`config.mk`:
```
export PLATFORM = asap7
export DESIGN_NAME = pwm_ramp_controller
export DESIGN_NICKNAME = d
export VERILOG_FILES = /design/src/rtl/pwm_pkg.sv /design/src/rtl/pwm_step_calc.sv /design/src/rtl/pwm_ramp_controller.sv
export SDC_FILE = /design/constraint.sdc
export NUM_CORES = 1
export LEC_CHECK = 0
export ABC_AREA = 1
export BUFFER_PORTS_ARGS = -buffer_cell BUFx4_ASAP7_75t_R
export CAP_MARGIN = 0
export CORE_MARGIN = 1
export CORE_UTILIZATION = 35
export CORNER = BC
export CTS_CLUSTER_SIZE = 16
export DETAILED_ROUTE_END_ITERATION = 10
export GPL_TIMING_DRIVEN = 0
export PLACE_DENSITY = 0.5
export SLEW_MARGIN = 20
export SYNTH_ARGS = -nofsm -noshare
export SYNTH_HDL_FRONTEND = slang
export SYNTH_SLANG_ARGS = --single-unit
```
`constraint.sdc`:
```
# times in ps, capacitances in fF
create_clock -name clk -period 700 [get_ports clk]
set_input_delay 35 -clock clk [delete_from_list [all_inputs] [get_ports clk]]
set_output_delay 35 -clock clk [all_outputs]
set_load 0.5 [all_outputs]
```
`src/rtl/pwm_pkg.sv`:
```
// rtl/pwm_pkg.sv - shared state encoding and default parameters for the PWM ramp controller
package pwm_pkg;

   typedef enum logic [1:0] {
      IDLE = 2'd0,
      RAMP = 2'd1,
      HOLD = 2'd2,
      STOP = 2'd3
   } state_t;

   localparam int PWM_DW       = 8;
   localparam int PWM_MAX_DUTY = 100;
   localparam int PWM_STEP     = 5;

endpackage

```
`src/rtl/pwm_step_calc.sv`:
```
// rtl/pwm_step_calc.sv - one saturating ramp step of duty toward a target
import pwm_pkg::*;

module pwm_step_calc #(
   parameter int DW   = PWM_DW,
   parameter int STEP = PWM_STEP
) (
   input  logic [DW-1:0] duty,
   input  logic [DW-1:0] target,
   output logic [DW-1:0] next_duty,
   output logic          done
);

   localparam logic [DW:0]   STEP_W = STEP[DW:0];
   localparam logic [DW-1:0] STEP_D = STEP[DW-1:0];

   logic signed [DW:0] diff;
   logic        [DW:0] mag;

   // Signed DW+1 difference; within one STEP we land exactly on target, so no overshoot or wrap.
   always_comb begin
      diff = $signed({1'b0, target}) - $signed({1'b0, duty});
      mag  = diff[DW] ? -diff : diff;
      done = (mag <= STEP_W);
      if (done) begin
         next_duty = target;
      end else if (!diff[DW]) begin
         next_duty = duty + STEP_D;
      end else begin
         next_duty = duty - STEP_D;
      end
   end

endmodule

```
`src/rtl/pwm_ramp_controller.sv`:
```
// rtl/pwm_ramp_controller.sv - soft start/stop duty sequencer gating the PWM core
import pwm_pkg::*;

module pwm_ramp_controller #(
   parameter int DW       = PWM_DW,
   parameter int MAX_DUTY = PWM_MAX_DUTY,
   parameter int STEP     = PWM_STEP
) (
   input  logic          clk,
   input  logic          rst,
   input  logic          enable,
   input  logic          period_end,
   input  logic          cmd_valid,
   input  logic [DW-1:0] cmd_duty,
   output logic          cmd_ready,
   output logic [DW-1:0] duty_out,
   output logic          pwm_en,
   output logic          busy,
   output logic          clamp_err
);

   localparam logic [DW-1:0] MAX_D = MAX_DUTY[DW-1:0];

   state_t        state, state_nxt;
   logic [DW-1:0] duty, duty_nxt;
   logic [DW-1:0] target, target_nxt;
   logic [DW-1:0] cmd_clamped;
   logic [DW-1:0] calc_target;
   logic [DW-1:0] calc_duty;
   logic          calc_done;
   logic          clamp_nxt;
   logic          accept;

   assign cmd_ready   = (state == IDLE) || (state == HOLD);
   assign busy        = (state == RAMP) || (state == STOP);
   assign pwm_en      = (state != IDLE);
   assign duty_out    = duty;
   assign accept      = cmd_valid & cmd_ready;
   assign cmd_clamped = (cmd_duty > MAX_D) ? MAX_D : cmd_duty;
   // Stopping ramps toward zero but keeps the host target for the next start.
   assign calc_target = (state == STOP) ? '0 : target;

   pwm_step_calc #(
      .DW   (DW),
      .STEP (STEP)
   ) u_step (
      .duty      (duty),
      .target    (calc_target),
      .next_duty (calc_duty),
      .done      (calc_done)
   );

   // State, duty, target and clamp flag registers.
   always_ff @(posedge clk or posedge rst) begin
      if (rst) begin
         state     <= IDLE;
         duty      <= '0;
         target    <= '0;
         clamp_err <= 1'b0;
      end else begin
         state     <= state_nxt;
         duty      <= duty_nxt;
         target    <= target_nxt;
         clamp_err <= clamp_nxt;
      end
   end

   // Next state and duty; duty only moves on period_end so a period never sees a mid-cycle change.
   always_comb begin
      state_nxt  = state;
      duty_nxt   = duty;
      target_nxt = target;
      clamp_nxt  = clamp_err;
      if (accept) begin
         target_nxt = cmd_clamped;
         clamp_nxt  = (cmd_duty > MAX_D);
      end
      case (state)
         IDLE: begin
            if (enable && (target != '0)) state_nxt = RAMP;
         end
         RAMP: begin
            if (!enable) begin
               state_nxt = STOP;
            end else if (period_end) begin
               duty_nxt = calc_duty;
               if (calc_done) state_nxt = (calc_duty == '0) ? IDLE : HOLD;
            end
         end
         HOLD: begin
            if (!enable) begin
               state_nxt = STOP;
            end else if (accept && (cmd_clamped != duty)) begin
               state_nxt = RAMP;
            end
         end
         STOP: begin
            if (duty == '0) begin
               state_nxt = IDLE;
            end else if (period_end) begin
               duty_nxt = calc_duty;
               if (calc_duty == '0) state_nxt = IDLE;
            end
         end
         default: state_nxt = IDLE;
      endcase
   end

endmodule

```
`asap7_excerpts/config.mk`:
```
# From asap7/config.mk (excerpt)
# A value set with ?= is a default, which the design's own settings replace.
export DONT_USE_CELLS          = *x1p*_ASAP7* *xp*_ASAP7*
export DONT_USE_CELLS          += SDF* ICG*
export IO_PLACER_H             ?= M4
export IO_PLACER_V             ?= M5
export MIN_ROUTING_LAYER       ?= M2
export MIN_CLK_ROUTING_LAYER   ?= M4
export MAX_ROUTING_LAYER       ?= M7
```
`asap7_excerpts/tech.lef`:
```
# From asap7/lef/asap7_tech_1x_201209.lef (excerpt)
LAYER M1
  TYPE ROUTING ;
  DIRECTION VERTICAL ;
  PITCH 0.036 ;
  WIDTH 0.018 ;
END M1
LAYER M2
  TYPE ROUTING ;
  DIRECTION HORIZONTAL ;
  WIDTH 0.018 ;
  PITCH 0.045 0.036 ;
END M2
LAYER M3
  TYPE ROUTING ;
  DIRECTION VERTICAL ;
  PITCH 0.036 ;
  WIDTH 0.018 ;
END M3
LAYER M4
  TYPE ROUTING ;
  DIRECTION HORIZONTAL ;
  PITCH 0.048 ;
  WIDTH 0.024 ;
END M4
LAYER M5
  TYPE ROUTING ;
  DIRECTION VERTICAL ;
  PITCH 0.048 ;
  WIDTH 0.024 ;
END M5
LAYER M6
  TYPE ROUTING ;
  DIRECTION HORIZONTAL ;
  PITCH 0.064 ;
  WIDTH 0.032 ;
END M6
LAYER M7
  TYPE ROUTING ;
  DIRECTION VERTICAL ;
  PITCH 0.064 ;
  WIDTH 0.032 ;
  TYPE ROUTING ;
  DIRECTION VERTICAL ;
END M7
# From asap7/lef/asap7sc7p5t_28_R_1x_220121a.lef (excerpt)
SITE asap7sc7p5t
  CLASS CORE ;
  SIZE 0.054 BY 0.270 ;
END asap7sc7p5t
```
`asap7_excerpts/setRC.tcl`:
```
# From asap7/setRC.tcl (excerpt)
# kohm/um and fF/um, for estimates until the routed wires are extracted.
set_layer_rc -layer M2 -resistance 4.62311E-02 -capacitance 1.84542E-01
set_layer_rc -layer M3 -resistance 3.63251E-02 -capacitance 1.53955E-01
set_layer_rc -layer M4 -resistance 2.03083E-02 -capacitance 1.89434E-01
set_layer_rc -layer M5 -resistance 1.93005E-02 -capacitance 1.71593E-01
set_layer_rc -layer M6 -resistance 1.18619E-02 -capacitance 1.76146E-01
set_layer_rc -layer M7 -resistance 1.25311E-02 -capacitance 1.47030E-01
set_wire_rc -signal -resistance 3.23151E-02 -capacitance 1.73323E-01
set_wire_rc -clock -resistance 5.13971E-02 -capacitance 1.44549E-01
```
`asap7_excerpts/cells.lib`:
```
/* Excerpt of the cell library that the flow read, with its values unchanged. It holds, for a
   selection of cell families, the type with the most instances after synthesis (run 1). It also
   covers part of the worst setup path after synthesis (run 1). Some of that path's arcs have their
   delay table, with only the index points near the path's slews and loads. Of an arc's conditions,
   only those that set its delay on the path are kept. Units and nominal conditions, the same in
   each file, are given once. Everything else is left out. */
/* asap7/lib/NLDM/asap7sc7p5t_AO_RVT_FF_nldm_211120.lib.gz */
library (asap7sc7p5t_AO_RVT_FF_nldm_211120) {
  delay_model : table_lookup;
  capacitive_load_unit (1,ff);
  leakage_power_unit : "1pW";
  time_unit : "1ps";
  voltage_unit : "1V";
  input_threshold_pct_fall : 50;
  input_threshold_pct_rise : 50;
  nom_temperature : 0;
  nom_voltage : 0.77;
  output_threshold_pct_fall : 50;
  output_threshold_pct_rise : 50;
  slew_lower_threshold_pct_fall : 10;
  slew_lower_threshold_pct_rise : 10;
  slew_upper_threshold_pct_fall : 90;
  slew_upper_threshold_pct_rise : 90;
  operating_conditions (PVT_0P77V_0C) {
    process : 1;
    temperature : 0;
    voltage : 0.77;
  }
  cell (AOI21x1_ASAP7_75t_R) {
    area : 0.11664;
    leakage_power () {
      value : 80.7926;
    }
    pin (Y) {
      direction : output;
      function : "(!A1 * !B) + (!A2 * !B)";
    }
    pin (A1) {
      direction : input;
      capacitance : 1.23979;
      rise_capacitance : 1.22328;
      fall_capacitance : 1.23979;
    }
    pin (A2) {
      direction : input;
      capacitance : 1.08977;
      rise_capacitance : 1.08884;
      fall_capacitance : 1.08977;
    }
    pin (B) {
      direction : input;
      capacitance : 1.24162;
      rise_capacitance : 1.24162;
      fall_capacitance : 1.23913;
    }
  }
}
/* asap7/lib/NLDM/asap7sc7p5t_INVBUF_RVT_FF_nldm_220122.lib.gz */
library (asap7sc7p5t_INVBUF_RVT_FF_nldm_211120) {
  cell (INVx1_ASAP7_75t_R) {
    area : 0.04374;
    leakage_power () {
      value : 32.6162;
    }
    pin (Y) {
      direction : output;
      function : "!A";
    }
    pin (A) {
      direction : input;
      capacitance : 0.683716;
      rise_capacitance : 0.683678;
      fall_capacitance : 0.683716;
    }
  }
}
/* asap7/lib/NLDM/asap7sc7p5t_OA_RVT_FF_nldm_211120.lib.gz */
library (asap7sc7p5t_OA_RVT_FF_nldm_211120) {
  lu_table_template (delay_template_7x7_x1) {
    variable_1 : input_net_transition;
    variable_2 : total_output_net_capacitance;
  }
  cell (OAI21x1_ASAP7_75t_R) {
    area : 0.11664;
    leakage_power () {
      value : 91.5746;
    }
    pin (Y) {
      direction : output;
      function : "(!A1 * !A2) + (!B)";
      timing () {
        related_pin : "A1";
        timing_sense : negative_unate;
        timing_type : combinational;
        cell_fall (delay_template_7x7_x1) {
          index_1 ("5, 10, 20, 40");
          index_2 ("1.44, 2.88");
          values ( \
            "7.29546, 10.2493", \
            "8.20331, 11.2231", \
            "9.48916, 12.9308", \
            "11.4134, 15.4485" \
          );
        }
      }
    }
    pin (A1) {
      direction : input;
      capacitance : 1.23921;
      rise_capacitance : 1.23921;
      fall_capacitance : 1.22492;
    }
    pin (A2) {
      direction : input;
      capacitance : 1.07892;
      rise_capacitance : 1.07761;
      fall_capacitance : 1.07892;
    }
    pin (B) {
      direction : input;
      capacitance : 1.37889;
      rise_capacitance : 1.37827;
      fall_capacitance : 1.37889;
    }
  }
}
/* asap7/lib/NLDM/asap7sc7p5t_SIMPLE_RVT_FF_nldm_211120.lib.gz */
library (asap7sc7p5t_SIMPLE_RVT_FF_nldm_250407) {
  lu_table_template (delay_template_7x7) {
    variable_1 : input_net_transition;
    variable_2 : total_output_net_capacitance;
  }
  cell (FAx1_ASAP7_75t_R) {
    area : 0.20412;
    pin (CON) {
      direction : output;
      function : "(!A * !B) + (!A * !CI) + (!B * !CI)";
      timing () {
        related_pin : "CI";
        timing_sense : negative_unate;
        timing_type : combinational;
        when : "(!A * B)";
        cell_rise (delay_template_7x7) {
          index_1 ("5, 10, 20");
          index_2 ("2.88, 5.76, 11.52");
          values ( \
            "24.9282, 39.8634, 69.5852", \
            "26.4331, 41.4159, 71.1427", \
            "29.5052, 44.5427, 74.3594" \
          );
        }
      }
    }
    pin (SN) {
      direction : output;
      function : "(A * B * !CI) + (A * !B * CI) + (!A * B * CI) + (!A * !B * !CI)";
    }
    pin (A) {
      direction : input;
      capacitance : 2.04328;
      rise_capacitance : 2.04328;
      fall_capacitance : 2.0414;
    }
    pin (B) {
      direction : input;
      capacitance : 2.24198;
      rise_capacitance : 2.23871;
      fall_capacitance : 2.24198;
    }
    pin (CI) {
      direction : input;
      capacitance : 1.65129;
      rise_capacitance : 1.64904;
      fall_capacitance : 1.65129;
    }
  }
  cell (NAND2x1_ASAP7_75t_R) {
    area : 0.08748;
    cell_leakage_power : 73.0228;
    leakage_power () {
      value : 73.0228;
    }
    pin (Y) {
      direction : output;
      function : "(!A) + (!B)";
    }
    pin (A) {
      direction : input;
      capacitance : 1.07898;
      rise_capacitance : 1.07898;
      fall_capacitance : 1.04531;
    }
    pin (B) {
      direction : input;
      capacitance : 1.08055;
      rise_capacitance : 1.07894;
      fall_capacitance : 1.08055;
    }
  }
  cell (NAND2x2_ASAP7_75t_R) {
    area : 0.1458;
    pin (Y) {
      direction : output;
      function : "(!A) + (!B)";
      timing () {
        related_pin : "B";
        timing_sense : negative_unate;
        timing_type : combinational;
        cell_rise (delay_template_7x7) {
          index_1 ("10, 20");
          index_2 ("1.44, 2.88, 5.76, 11.52");
          values ( \
            "7.92297, 10.0419, 14.0515, 21.8378", \
            "10.1703, 12.9648, 17.418, 25.23" \
          );
        }
      }
    }
    pin (A) {
      direction : input;
      capacitance : 2.09909;
      rise_capacitance : 2.09909;
      fall_capacitance : 2.03619;
    }
    pin (B) {
      direction : input;
      capacitance : 2.22176;
      rise_capacitance : 2.21795;
      fall_capacitance : 2.22176;
    }
  }
  cell (NOR2x1_ASAP7_75t_R) {
    area : 0.08748;
    cell_leakage_power : 45.8729;
    leakage_power () {
      value : 45.8729;
    }
    pin (Y) {
      direction : output;
      function : "(!A * !B)";
    }
    pin (A) {
      direction : input;
      capacitance : 1.08944;
      rise_capacitance : 1.05275;
      fall_capacitance : 1.08944;
    }
    pin (B) {
      direction : input;
      capacitance : 1.10419;
      rise_capacitance : 1.10419;
      fall_capacitance : 1.10223;
    }
  }
}
/* asap7/lib/NLDM/asap7sc7p5t_SEQ_RVT_FF_nldm_220123.lib */
library (asap7sc7p5t_SEQ_RVT_FF_nldm_220123) {
  lu_table_template (delay_template_7x7) {
    variable_1 : input_net_transition;
    variable_2 : total_output_net_capacitance;
  }
  cell (DFFASRHQNx1_ASAP7_75t_R) {
    area : 0.37908;
    pin (QN) {
      direction : output;
      function : "IQN";
      timing () {
        related_pin : "CLK";
        timing_sense : non_unate;
        timing_type : rising_edge;
        cell_rise (delay_template_7x7) {
          index_1 ("5, 10");
          index_2 ("2.88, 5.76");
          values ( \
            "46.3054, 55.9834", \
            "47.8334, 57.5094" \
          );
        }
      }
    }
    pin (CLK) {
      direction : input;
      capacitance : 0.503152;
      rise_capacitance : 0.503152;
      fall_capacitance : 0.502958;
    }
    pin (D) {
      direction : input;
      capacitance : 0.623429;
      rise_capacitance : 0.623429;
      fall_capacitance : 0.620511;
    }
    pin (RESETN) {
      direction : input;
      capacitance : 0.802909;
      rise_capacitance : 0.802909;
      fall_capacitance : 0.800303;
    }
    pin (SETN) {
      direction : input;
      capacitance : 1.16446;
      rise_capacitance : 1.16211;
      fall_capacitance : 1.16446;
    }
    ff (IQN,IQNN) {
      clear : "!SETN";
      clocked_on : "CLK";
      next_state : "!D";
      preset : "!RESETN";
    }
  }
}
```
Cells and area after synthesis (run 1), for the excerpt's cell types --
Instances and area:
- NOR2x1 | number 61, area 5.336 um2
- NAND2x1 | number 55, area 4.811 um2
- INVx1 | number 48, area 2.100 um2
- OAI21x1 | number 39, area 4.549 um2
- AOI21x1 | number 30, area 3.499 um2
- DFFASRHQNx1 | number 18, area 6.823 um2
- NAND2x2 | number 5, area 0.729 um2
- FAx1 | number 3, area 0.612 um2
- types not in the excerpt (25) | number 126, area 15.280 um2
- all cells | number 385, area 43.740 um2

Slew, load and delay along the worst setup path after synthesis (run 1) --
Ideal clock, no wire load.
Start of the path: kind flip-flop to flip-flop, clock arrival at the launching flip-flop 0.0 ps
Arc by arc:
- DFFASRHQNx1 | arc CLK -> QN, edges rise -> rise, input slew 0.0 ps, load 4.39 fF, arc delay 49.9 ps
- BUFx6f | arc A -> Y, edges rise -> rise, input slew 36.0 ps, load 10.13 fF, arc delay 22.1 ps
- OAI21x1 | arc A1 -> Y, edges rise -> fall, input slew 14.3 ps, load 2.64 fF, arc delay 11.4 ps
- AND2x2 | arc A -> Y, edges fall -> fall, input slew 18.1 ps, load 1.65 fF, arc delay 19.5 ps
- FAx1 | arc CI -> CON, edges fall -> rise, input slew 8.9 ps, load 4.03 fF, arc delay 32.0 ps
- FAx1 | arc B -> SN, edges rise -> fall, input slew 63.7 ps, load 4.65 fF, arc delay 92.8 ps
- NAND3x1 | arc C -> Y, edges fall -> rise, input slew 72.1 ps, load 4.24 fF, arc delay 41.6 ps
- NOR2x1 | arc A -> Y, edges rise -> fall, input slew 47.8 ps, load 2.04 fF, arc delay 20.0 ps
- NAND2x2 | arc A -> Y, edges fall -> rise, input slew 22.9 ps, load 5.90 fF, arc delay 19.8 ps
- INVx2 | arc A -> Y, edges rise -> fall, input slew 25.3 ps, load 1.08 fF, arc delay 6.7 ps
- NAND2x1 | arc B -> Y, edges fall -> rise, input slew 8.1 ps, load 1.08 fF, arc delay 8.2 ps
- OAI21x1 | arc A2 -> Y, edges rise -> fall, input slew 13.6 ps, load 2.22 fF, arc delay 10.8 ps
- NAND2x2 | arc B -> Y, edges fall -> rise, input slew 16.2 ps, load 4.73 fF, arc delay 14.6 ps
- NAND3x2 | arc B -> Y, edges rise -> fall, input slew 21.0 ps, load 6.07 fF, arc delay 14.6 ps
- BUFx12f | arc A -> Y, edges fall -> fall, input slew 21.3 ps, load 12.98 fF, arc delay 19.3 ps
- NAND2x1 | arc B -> Y, edges fall -> rise, input slew 10.4 ps, load 1.38 fF, arc delay 9.9 ps
- OAI21x1 | arc B -> Y, edges rise -> fall, input slew 13.6 ps, load 1.08 fF, arc delay 9.3 ps
- NAND2x1 | arc B -> Y, edges fall -> rise, input slew 11.6 ps, load 1.10 fF, arc delay 9.4 ps
- NOR2x1 | arc B -> Y, edges rise -> fall, input slew 12.3 ps, load 2.29 fF, arc delay 11.8 ps
- AOI21x1 | arc A1 -> Y, edges fall -> rise, input slew 16.7 ps, load 2.54 fF, arc delay 14.4 ps
- NOR3x1 | arc A -> Y, edges rise -> fall, input slew 22.9 ps, load 2.22 fF, arc delay 15.3 ps
- NOR2x2 | arc B -> Y, edges fall -> rise, input slew 23.6 ps, load 0.62 fF, arc delay 8.0 ps
End of the path: data arrival time 461.5 ps, data required time 685.0 ps, slack 223.5 ps

==> results.tsv, run 1 <==
metric	value	unit
ys_seq_area_frac	0.156	
globalRouteOverflowTotal	0	
synthDistinctLibCells	33	
register_area	6.82	um2
dr.pass1.iters	4	
drive_gt1_frac	0.258	
post-place-ws	176	ps
rsz0062_at_grt	false	
multi_input_area	32.6	um2
core.rowCount	41	
crit_fanout	10	
die_w	13.2	um
clock_skew	2.08	ps
fmax	1900	MHz
fill_cells	680	
nets	447	
syn-cell-area	43.7	um2
synth_top_area_share	0.156	
synth_top_cells_by_area	DFFASRHQNx1 16%, NOR2x1 12%, NAND2x1 11%, XOR2x2 11%, OAI21x1 10%	
clk-insertion-delay-late	39	ps
hold_viol	0	
worst_pin_slew	116	ps
grt_usage	0.0686	
htree_levels	1	
cts_root_buf	BUFx4	
relSlewSlack	0.639	
design_area	49.8	um2
end_kind	register	
drc	0	
num_vias	3088	
setup_slack	173	ps
grt_util_m4	0.00972	
maxCapViolCount	0	
ios	25	
core-area	123	um2
drv_slew	0	
fin_setup_tns	0	ps
die_h	13.2	um
antennaDiodeCount	0	
crit_arrival	555	ps
setup_viol	0	
io_buffer_count	24	
synth-seq-cells	18	
first_global_vias	2970	
timing.hold.ws	22.6	ps
die_area	174	um2
ctsResizeCount	0	
gr-usage-m3	0.143	
routed_wl	950	um
grt.m2_usage	0.168	
clockBufferDepth	2	
drt_iter0_markers	47	
gp_congestion	0.596	
ant_nets	0	
start_util	0.355	
cts_hold_buf	0	
drt-vias-per-instance	6.03	
yosys.area.top_type	DFFASRHQNx1	
crit_required	727	ps
synth-main-ff-cell	DFFASRHQNx1	
cts_tree	built	
status	completed	
fin_crit_sh	0.753	
busiest_layer	M2	
avgSynthCellArea	0.114	um2
syn-instance-count	385	
grt_max_degree	19	
cts_buffers	3	
wl_per_cell	1.86	um
area_delta_synth_final	13.9	%
cp-start-kind	register	
hp-class	in -> reg	
grt_pass1_wl	1.53	mm
postPlaceCellArea	49.3	um2
clk_pin_slew	16	ps
cts.sinks	18	
ys_warn_count	1	
hpwl	815	um
critPathKind	reg -> reg	
async_reset_ff_frac	1.00	
cts_setup_buffers	0	
post-route-min-period	527	ps
## worst max-delay path: stages (launching register included)
cell	delay, ps
DFFASRHQNx1	55
BUFx6f	22
OAI21x1	13
AND2x2	21
FAx1	33
FAx1	102
NAND3x1	52
NOR2x1	22
NAND2x2	21
INVx2	7
NAND2x1	9
OAI21x1	11
NAND2x2	15
NAND3x2	15
BUFx12f	19
NAND2x1	11
NAND2x1	8
NAND2x1	11
NOR2x1	15
AOI21x1	16
NOR3x1	16
NOR2x2	9
## synth_stat cells (2+ instances only)
cell type and number:
DFFASRHQNx1 18, NOR3x1 4, OR4x1 3, BUFx2 8, AO21x1 21, OAI21x1 39
NOR2x2 5, XNOR2x2 2, INVx1 48, NOR2x1 61, AOI21x1 30, BUFx3 2
FAx1 3, OA21x2 7, NAND2x2 5, NAND2x1 55, BUFx6f 4, AND3x1 7
INVx2 7, NAND3x1 8, AND2x2 8, XOR2x2 29
## worst paths after layout
check	from	endpoint	slack, ps	depth (start not counted)
setup / recovery	state[0]$_DFFE_PP0P_	state[0]$_DFFE_PP0P_	173	21
hold / removal	enable	state[1]$_DFFE_PP0P_	23	4
setup reg to reg	state[0]$_DFFE_PP0P_	state[0]$_DFFE_PP0P_	173	21
hold reg to reg	clamp_err$_DFFE_PP0P_	clamp_err$_DFFE_PP0P_	50	2
max in group asynchronous	rst	target[5]$_DFFE_PP0P_	655	2
min in group asynchronous	rst	duty_out[5]$_DFFE_PP0P_	25	2
## sequential cells by signal, indices dropped and copies added (netlist names)
name / cells
state: 2
clamp_err: 1
target: 7
duty_out: 8
## cell usage in the layout, fill, tap and decap left out, types with 2 or more instances in the layout
| cell | synthesis | final |
|---|---|---|
| NOR2x1 | 61 | 61 |
| NAND2x1 | 55 | 55 |
| INVx1 | 48 | 48 |
| OAI21x1 | 39 | 39 |
| AOI21x1 | 30 | 30 |
| XOR2x2 | 29 | 29 |
| BUFx4 | 0 | 27 |
| AO21x1 | 21 | 21 |
| DFFASRHQNx1 | 18 | 18 |
| TIEHIx1 | 1 | 18 |
| BUFx2 | 8 | 8 |
| NAND3x1 | 8 | 8 |
| AND2x2 | 8 | 8 |
| INVx2 | 7 | 7 |
| AND3x1 | 7 | 7 |
| OA21x2 | 7 | 7 |
| NOR2x2 | 5 | 5 |
| NAND2x2 | 5 | 5 |
| BUFx6f | 4 | 4 |
| NOR3x1 | 4 | 4 |
| OR4x1 | 3 | 3 |
| FAx1 | 3 | 3 |
| BUFx3 | 2 | 2 |
| XNOR2x2 | 2 | 2 |
## layout make-up
| cell class | instances | area share |
|---|---|---|
| Timing Repair Buffer | 24 | 0.0492 |
| Inverter | 55 | 0.0504 |
| Tie cell | 18 | 0.0158 |
| Buffer | 16 | 0.0345 |
| Tap cell | 82 | 0.0480 |
| Clock buffer | 4 | 0.00966 |
| Sequential cell | 18 | 0.137 |
| Multi-Input combinational cell | 295 | 0.655 |
## cell families (layout without fill, tap and decap cells)
kind of cell,after synthesis,in the layout,share of synthesized area
adders and majority gates,3,3,0.0140
other,1,18,0.00100
AOI/OAI and AO/OA,100,100,0.252
xor gates and xnor gates,31,31,0.114
buffers and inverters,71,99,0.0967
and+or+nand+nor,161,161,0.366
DFF,18,18,0.156
## layer usage
| metal | vias to the layer above | wire length [um] |
|---|---|---|
| M7 | - | 0 |
| M6 | 0 | 0 |
| M5 | 0 | 10 |
| M4 | 10 | 43 |
| M3 | 73 | 483 |
| M2 | 1723 | 412 |
| M1 | 1282 | - |
## metrics by stage
step | cells | util
finish | 512 | 0.404
global route | 512 | 0.404
CTS | 512 | 0.404
detailed placement | 508 | 0.401
global placement | 508 | 0.401
floorplan | 402 | -
Power of run 1 is left out: the tool's default activity adds up to more than one toggle a clock period on the data nets, which glitch-free logic cannot reach.
==> inputs of run 2 (changes only) <==
==> constraint.sdc (replaced) <==
# times in ps, capacitances in fF
create_clock -name clk -period 530 [get_ports clk]
set_input_delay 26.5 -clock clk [delete_from_list [all_inputs] [get_ports clk]]
set_output_delay 26.5 -clock clk [all_outputs]
set_load 0.5 [all_outputs]
==> results.tsv, run 2 (same netlist as run 1, synthesis figures left out) <==
metric	value	unit	change
ant_nets	0		unchanged
ctsResizeCount	0		unchanged
cts_root_buf	BUFx4		
status	completed		
cp-start-kind	register		
core-area	123	um2	unchanged
rsz0062_at_grt	false		
hpwl	815	um	unchanged
critPathKind	reg -> reg		
htree_levels	1		unchanged
grt_pass1_wl	1.53	mm	unchanged
cts_hold_buf	0		unchanged
worst_pin_slew	113	ps	-2.40 ps
grt_max_degree	19		unchanged
drc	0		unchanged
final_common_cell	NOR2x1		
wl_per_cell	1.85	um	-0.39%
gp_congestion	0.596		unchanged
antennaDiodeCount	0		unchanged
ios	25		unchanged
die_w	13.2	um	unchanged
grt_usage	0.0686		unchanged
wl_m4	43	um	unchanged
fill_cells	681		+0.15%
m2_length	416	um	+0.97%
cts_tree	built		
num_vias	3119		+1.0%
globalRouteOverflowTotal	0		unchanged
area_delta_synth_final	14.3	%	
drt_iter0_markers	50		+6.4%
clk_pin_slew	16	ps	about the same
dr.pass1.iters	3		-1
reg2reg_depth	21		unchanged
relSlewSlack	0.646		+0.00749
drv_slew	0		unchanged
nets	449		+0.45%
regToRegStartpoint	state[0]$_DFFE_PP0P_		
cts.sinks	18		unchanged
post-route-min-period	457	ps	-70.1 ps
clk-insertion-delay-late	39	ps	about the same
start_util	0.355		unchanged
crit_arrival	485	ps	-70 ps
crit_required	557	ps	-170 ps
cp-startpoint	state[0]$_DFFE_PP0P_		
setup_viol	0		unchanged
first_global_vias	2970		unchanged
cts_setup_buffers	0		unchanged
cts_buffers	3		unchanged
core.rowCount	41		unchanged
r2r_slack	73	ps	-100 ps
hold_viol	0		unchanged
drt-vias-per-instance	6.07		+0.61%
drive_gt1_frac	0.262		+0.00343
fin_crit_sh	0.862		+0.109
rr_endpoint	state[0]$_DFFE_PP0P_		
routed_wl	950	um	unchanged
clock_skew	2.09	ps	+0.00666 ps
end_kind	register		
hp-class	in -> reg		
die_h	13.2	um	unchanged
clockBufferDepth	2		unchanged
m3_length	480	um	-0.62%
fin_setup_tns	0	ps	unchanged
critPathCapture	state[0]$_DFFE_PP0P_		
io_buffer_count	24		unchanged
die_area	174	um2	unchanged
largest_reg_flops	8		unchanged
fmax	2190	MHz	+15%
maxCapViolCount	0		unchanged
layout_common_cells	61 x NOR2x1, 55 x NAND2x1, 48 x INVx1, 39 x OAI21x1, 30 x AOI21x1		
crit_fanout	10		unchanged
==> run 2: cell count changes in the layout (fill, tap and decap cells not counted), sizes merged <==
cell / before / now
BUF: 44 / 46
==> run 2: through the flow <==
stage / cell area (um2) / worst slack, ps / utilization / hold WS, ps / instances
floorplan: 44.5 / 53.5 / - / 35.1 / 402
global placement: 49.3 / 7.05 / 0.401 / 49.6 / 508
CTS: 49.8 / 4.00 / 0.404 / 14.2 / 512
finish: 50.0 / 72.9 / 0.406 / 14.3 / 514
global route: 50.0 / 50.6 / 0.406 / 14.9 / 514
detailed placement: 49.3 / 5.62 / 0.401 / 49.6 / 508
==> run 2: worst max-delay path: stages, from the launching register on <==
cell and delay [ps]:
DFFASRHQNx1 56, BUFx6f 24, OAI21x1 26, FAx1 37, FAx1 47, BUFx3 20, NAND3x1 23, NOR2x1 19
NAND2x2 20, INVx2 7, NAND2x1 9, OAI21x1 11, NAND2x2 15, NAND3x2 15, BUFx12f 19, NAND2x1 11
NAND2x1 8, NAND2x1 11, NOR2x1 15, AOI21x1 16, NOR3x1 16, NOR2x2 9
==> run 2: area by class of cell <==
class / count / area [um2] / area share
Timing Repair Buffer: 26 / 2.62 / 0.0525
Buffer: 16 / 1.72 / 0.0344
Tie cell: 18 / 0.787 / 0.0158
Multi-Input combinational cell: 295 / 32.6 / 0.653
Sequential cell: 18 / 6.82 / 0.137
Tap cell: 82 / 2.39 / 0.0478
Clock buffer: 4 / 0.481 / 0.00963
Inverter: 55 / 2.51 / 0.0502
==> run 2: worst min-delay path by stage <==
stage                           from                    end  cells past startpoint  slack, ps
2_1_floorplan                 enable   state[1]$_DFFE_PP0P_                      3         35
3_3_place_gp   clamp_err$_DFFE_PP0P_  clamp_err$_DFFE_PP0P_                      2         50
3_5_place_dp   clamp_err$_DFFE_PP0P_  clamp_err$_DFFE_PP0P_                      2         50
4_1_cts                       enable   state[1]$_DFFE_PP0P_                      4         14
5_1_grt                       enable   state[1]$_DFFE_PP0P_                      4         15
6_report                      enable   state[1]$_DFFE_PP0P_                      4         14
==> run 2: layer usage <==
metal  part of all wire  track usage  up-vias
M7                    0            0        -
M6                    0            0        0
M5                0.011       0.0110        0
M4                0.045      0.00972       10
M3                 0.51        0.143       75
M2                 0.44        0.168     1748
M1                    -            -     1286
Power of run 2 is left out for the same reason.
==> inputs of run 3 (changes only) <==
--- a/config.mk
+++ b/config.mk
@@ -9,12 +9,12 @@
 export BUFFER_PORTS_ARGS = -buffer_cell BUFx4_ASAP7_75t_R
 export CAP_MARGIN = 0
 export CORE_MARGIN = 1
-export CORE_UTILIZATION = 35
+export CORE_UTILIZATION = 62
 export CORNER = BC
 export CTS_CLUSTER_SIZE = 16
 export DETAILED_ROUTE_END_ITERATION = 10
 export GPL_TIMING_DRIVEN = 0
-export PLACE_DENSITY = 0.5
+export PLACE_DENSITY = 0.81
 export SLEW_MARGIN = 20
 export SYNTH_ARGS = -nofsm -noshare
 export SYNTH_HDL_FRONTEND = slang
==> results.tsv, run 3 (same netlist as run 1, synthesis figures left out) <==
metric	value	unit	change
layout_common_cells	61 x NOR2x1, 55 x NAND2x1, 48 x INVx1, 39 x OAI21x1, 30 x AOI21x1		
critPathSlowestCell	DFFASRHQNx1		
slowest_delay	58	ps	+2 ps
status	completed		
cp-start-kind	register		
area_delta_synth_final	12.6	%	
die_area	108	um2	-38%
clock_skew	2.38	ps	+0.288 ps
ant_nets	0		unchanged
critPathKind	reg -> reg		
fmax	2200	MHz	+0.57%
setup_viol	0		unchanged
htree_levels	1		unchanged
drt-vias-per-instance	6.45		+6.2%
cts_buffers	3		unchanged
gp_congestion	0.562		-5.8%
crit_required	553	ps	-5 ps
core.rowCount	30		-27%
start_util	0.645		+0.290
cp_common_cell	NAND2x1		
io_buffer_count	24		unchanged
fin_setup_tns	0	ps	unchanged
drv_slew	0		unchanged
drive_gt1_frac	0.262		unchanged
die_h	10.4	um	-21%
core-area	67.8	um2	-45%
final_common_cell	NOR2x1		
grt_pass1_wl	1.40	mm	-8.7%
relSlewSlack	0.644		-0.00258
cts.sinks	18		unchanged
largest_reg_flops	8		unchanged
maxCapViolCount	0		unchanged
cts_root_buf	BUFx2		
fin_crit_sh	0.858		-0.00490
die_w	10.4	um	-21%
hold_viol	0		unchanged
cts_tree	built		
hp-class	in -> reg		
nets	449		unchanged
clk-insertion-delay-late	33	ps	-6 ps
num_vias	3172		+1.7%
drc	0		unchanged
post-route-min-period	454	ps	-2.60 ps
utilization	0.726		+0.321
antennaDiodeCount	0		unchanged
rsz0062_at_grt	false		
path_cells	BUFx6f, OAI21x1, FAx1, FAx1, BUFx3, NAND3x1, NOR2x1, NAND2x2, INVx2, NAND2x1, OAI21x1, NAND2x2, NAND3x2, BUFx12f, NAND2x1, NAND2x1, NAND2x1, NOR2x1, AOI21x1, NOR3x1, NOR2x2		
hpwl	716	um	-12%
first_global_vias	3027		+1.9%
end_kind	register		
wl_per_cell	1.70	um	-8.2%
ios	25		unchanged
clk_pin_slew	23	ps	+7 ps
ctsResizeCount	0		unchanged
clockBufferDepth	2		unchanged
crit_fanout	10		unchanged
worst_pin_slew	114	ps	+0.825 ps
drt_iter0_markers	52		+4.0%
grt_max_degree	19		unchanged
routed_wl	835	um	-12%
crit_arrival	477	ps	-7 ps
globalRouteOverflowTotal	0		unchanged
dr.pass1.iters	4		+1
grt_usage	0.0982		+0.0296
run 3: changes by cell type in the layout (fill, tap and decap cells not counted):
cell	delta
BUFx2	+3
BUFx4	-3
run 3: layout make-up:
cell class	count	area [um2]
timing repair buffer	26	2.62
multi-input combinational	295	32.6
fill	390	18.5
clock buffer	4	0.394
buffer	16	1.72
tap	60	1.75
sequential	18	6.82
inverter	55	2.51
tie	18	0.787
run 3: final timing paths:
check / start / end / slack [ps] / cells after the start
setup / recovery: state[0]$_DFFE_PP0P_ / state[0]$_DFFE_PP0P_ / 76 / 21
hold / removal: enable / state[1]$_DFFE_PP0P_ / 19 / 4
hold reg to reg: clamp_err$_DFFE_PP0P_ / clamp_err$_DFFE_PP0P_ / 50 / 2
setup reg to reg: state[0]$_DFFE_PP0P_ / state[0]$_DFFE_PP0P_ / 76 / 21
max in group asynchronous: rst / state[0]$_DFFE_PP0P_ / 488 / 2
min in group asynchronous: rst / duty_out[5]$_DFFE_PP0P_ / 21 / 2
run 3: critical path, delay by kind of cell (launching register included):
kind | cells | cell delay [ps]
AND/OR/NAND/NOR | 12 | 171
adder cells (fa/ha/maj) | 2 | 84
buffers and inverters | 4 | 69
flip-flops | 1 | 58
AO/OA/AOI/OAI | 3 | 52
run 3: through the flow:
stage / cells / area [um2] / setup WS, ps / hold WS [ps]
global route: 492 / 49.3 / 57.8 / 18.9
finish: 492 / 49.3 / 75.5 / 19.1
floorplan: 402 / 44.5 / 53.5 / 35.1
global placement: 486 / 48.7 / 14.0 / 49.5
CTS: 490 / 49.1 / 5.67 / 18.6
detailed placement: 486 / 48.7 / 8.18 / 49.9
run 3: timing repair:
action | CTS | global route
endpoints found under the setup margin | 0 | 2
setup buffers | 0 | 2
endpoints found under the hold margin | 0 | 0
hold buffers | 0 | 0
run 3: per-layer routing:
layer,track usage,up-vias,wire length [um]
M5,0.0119,0,6
M1,-,1284,-
M6,0,0,0
M2,0.220,1728,301
M4,0.0163,8,77
M3,0.221,152,449
M7,0,-,0
Power of run 3 is left out for the same reason.
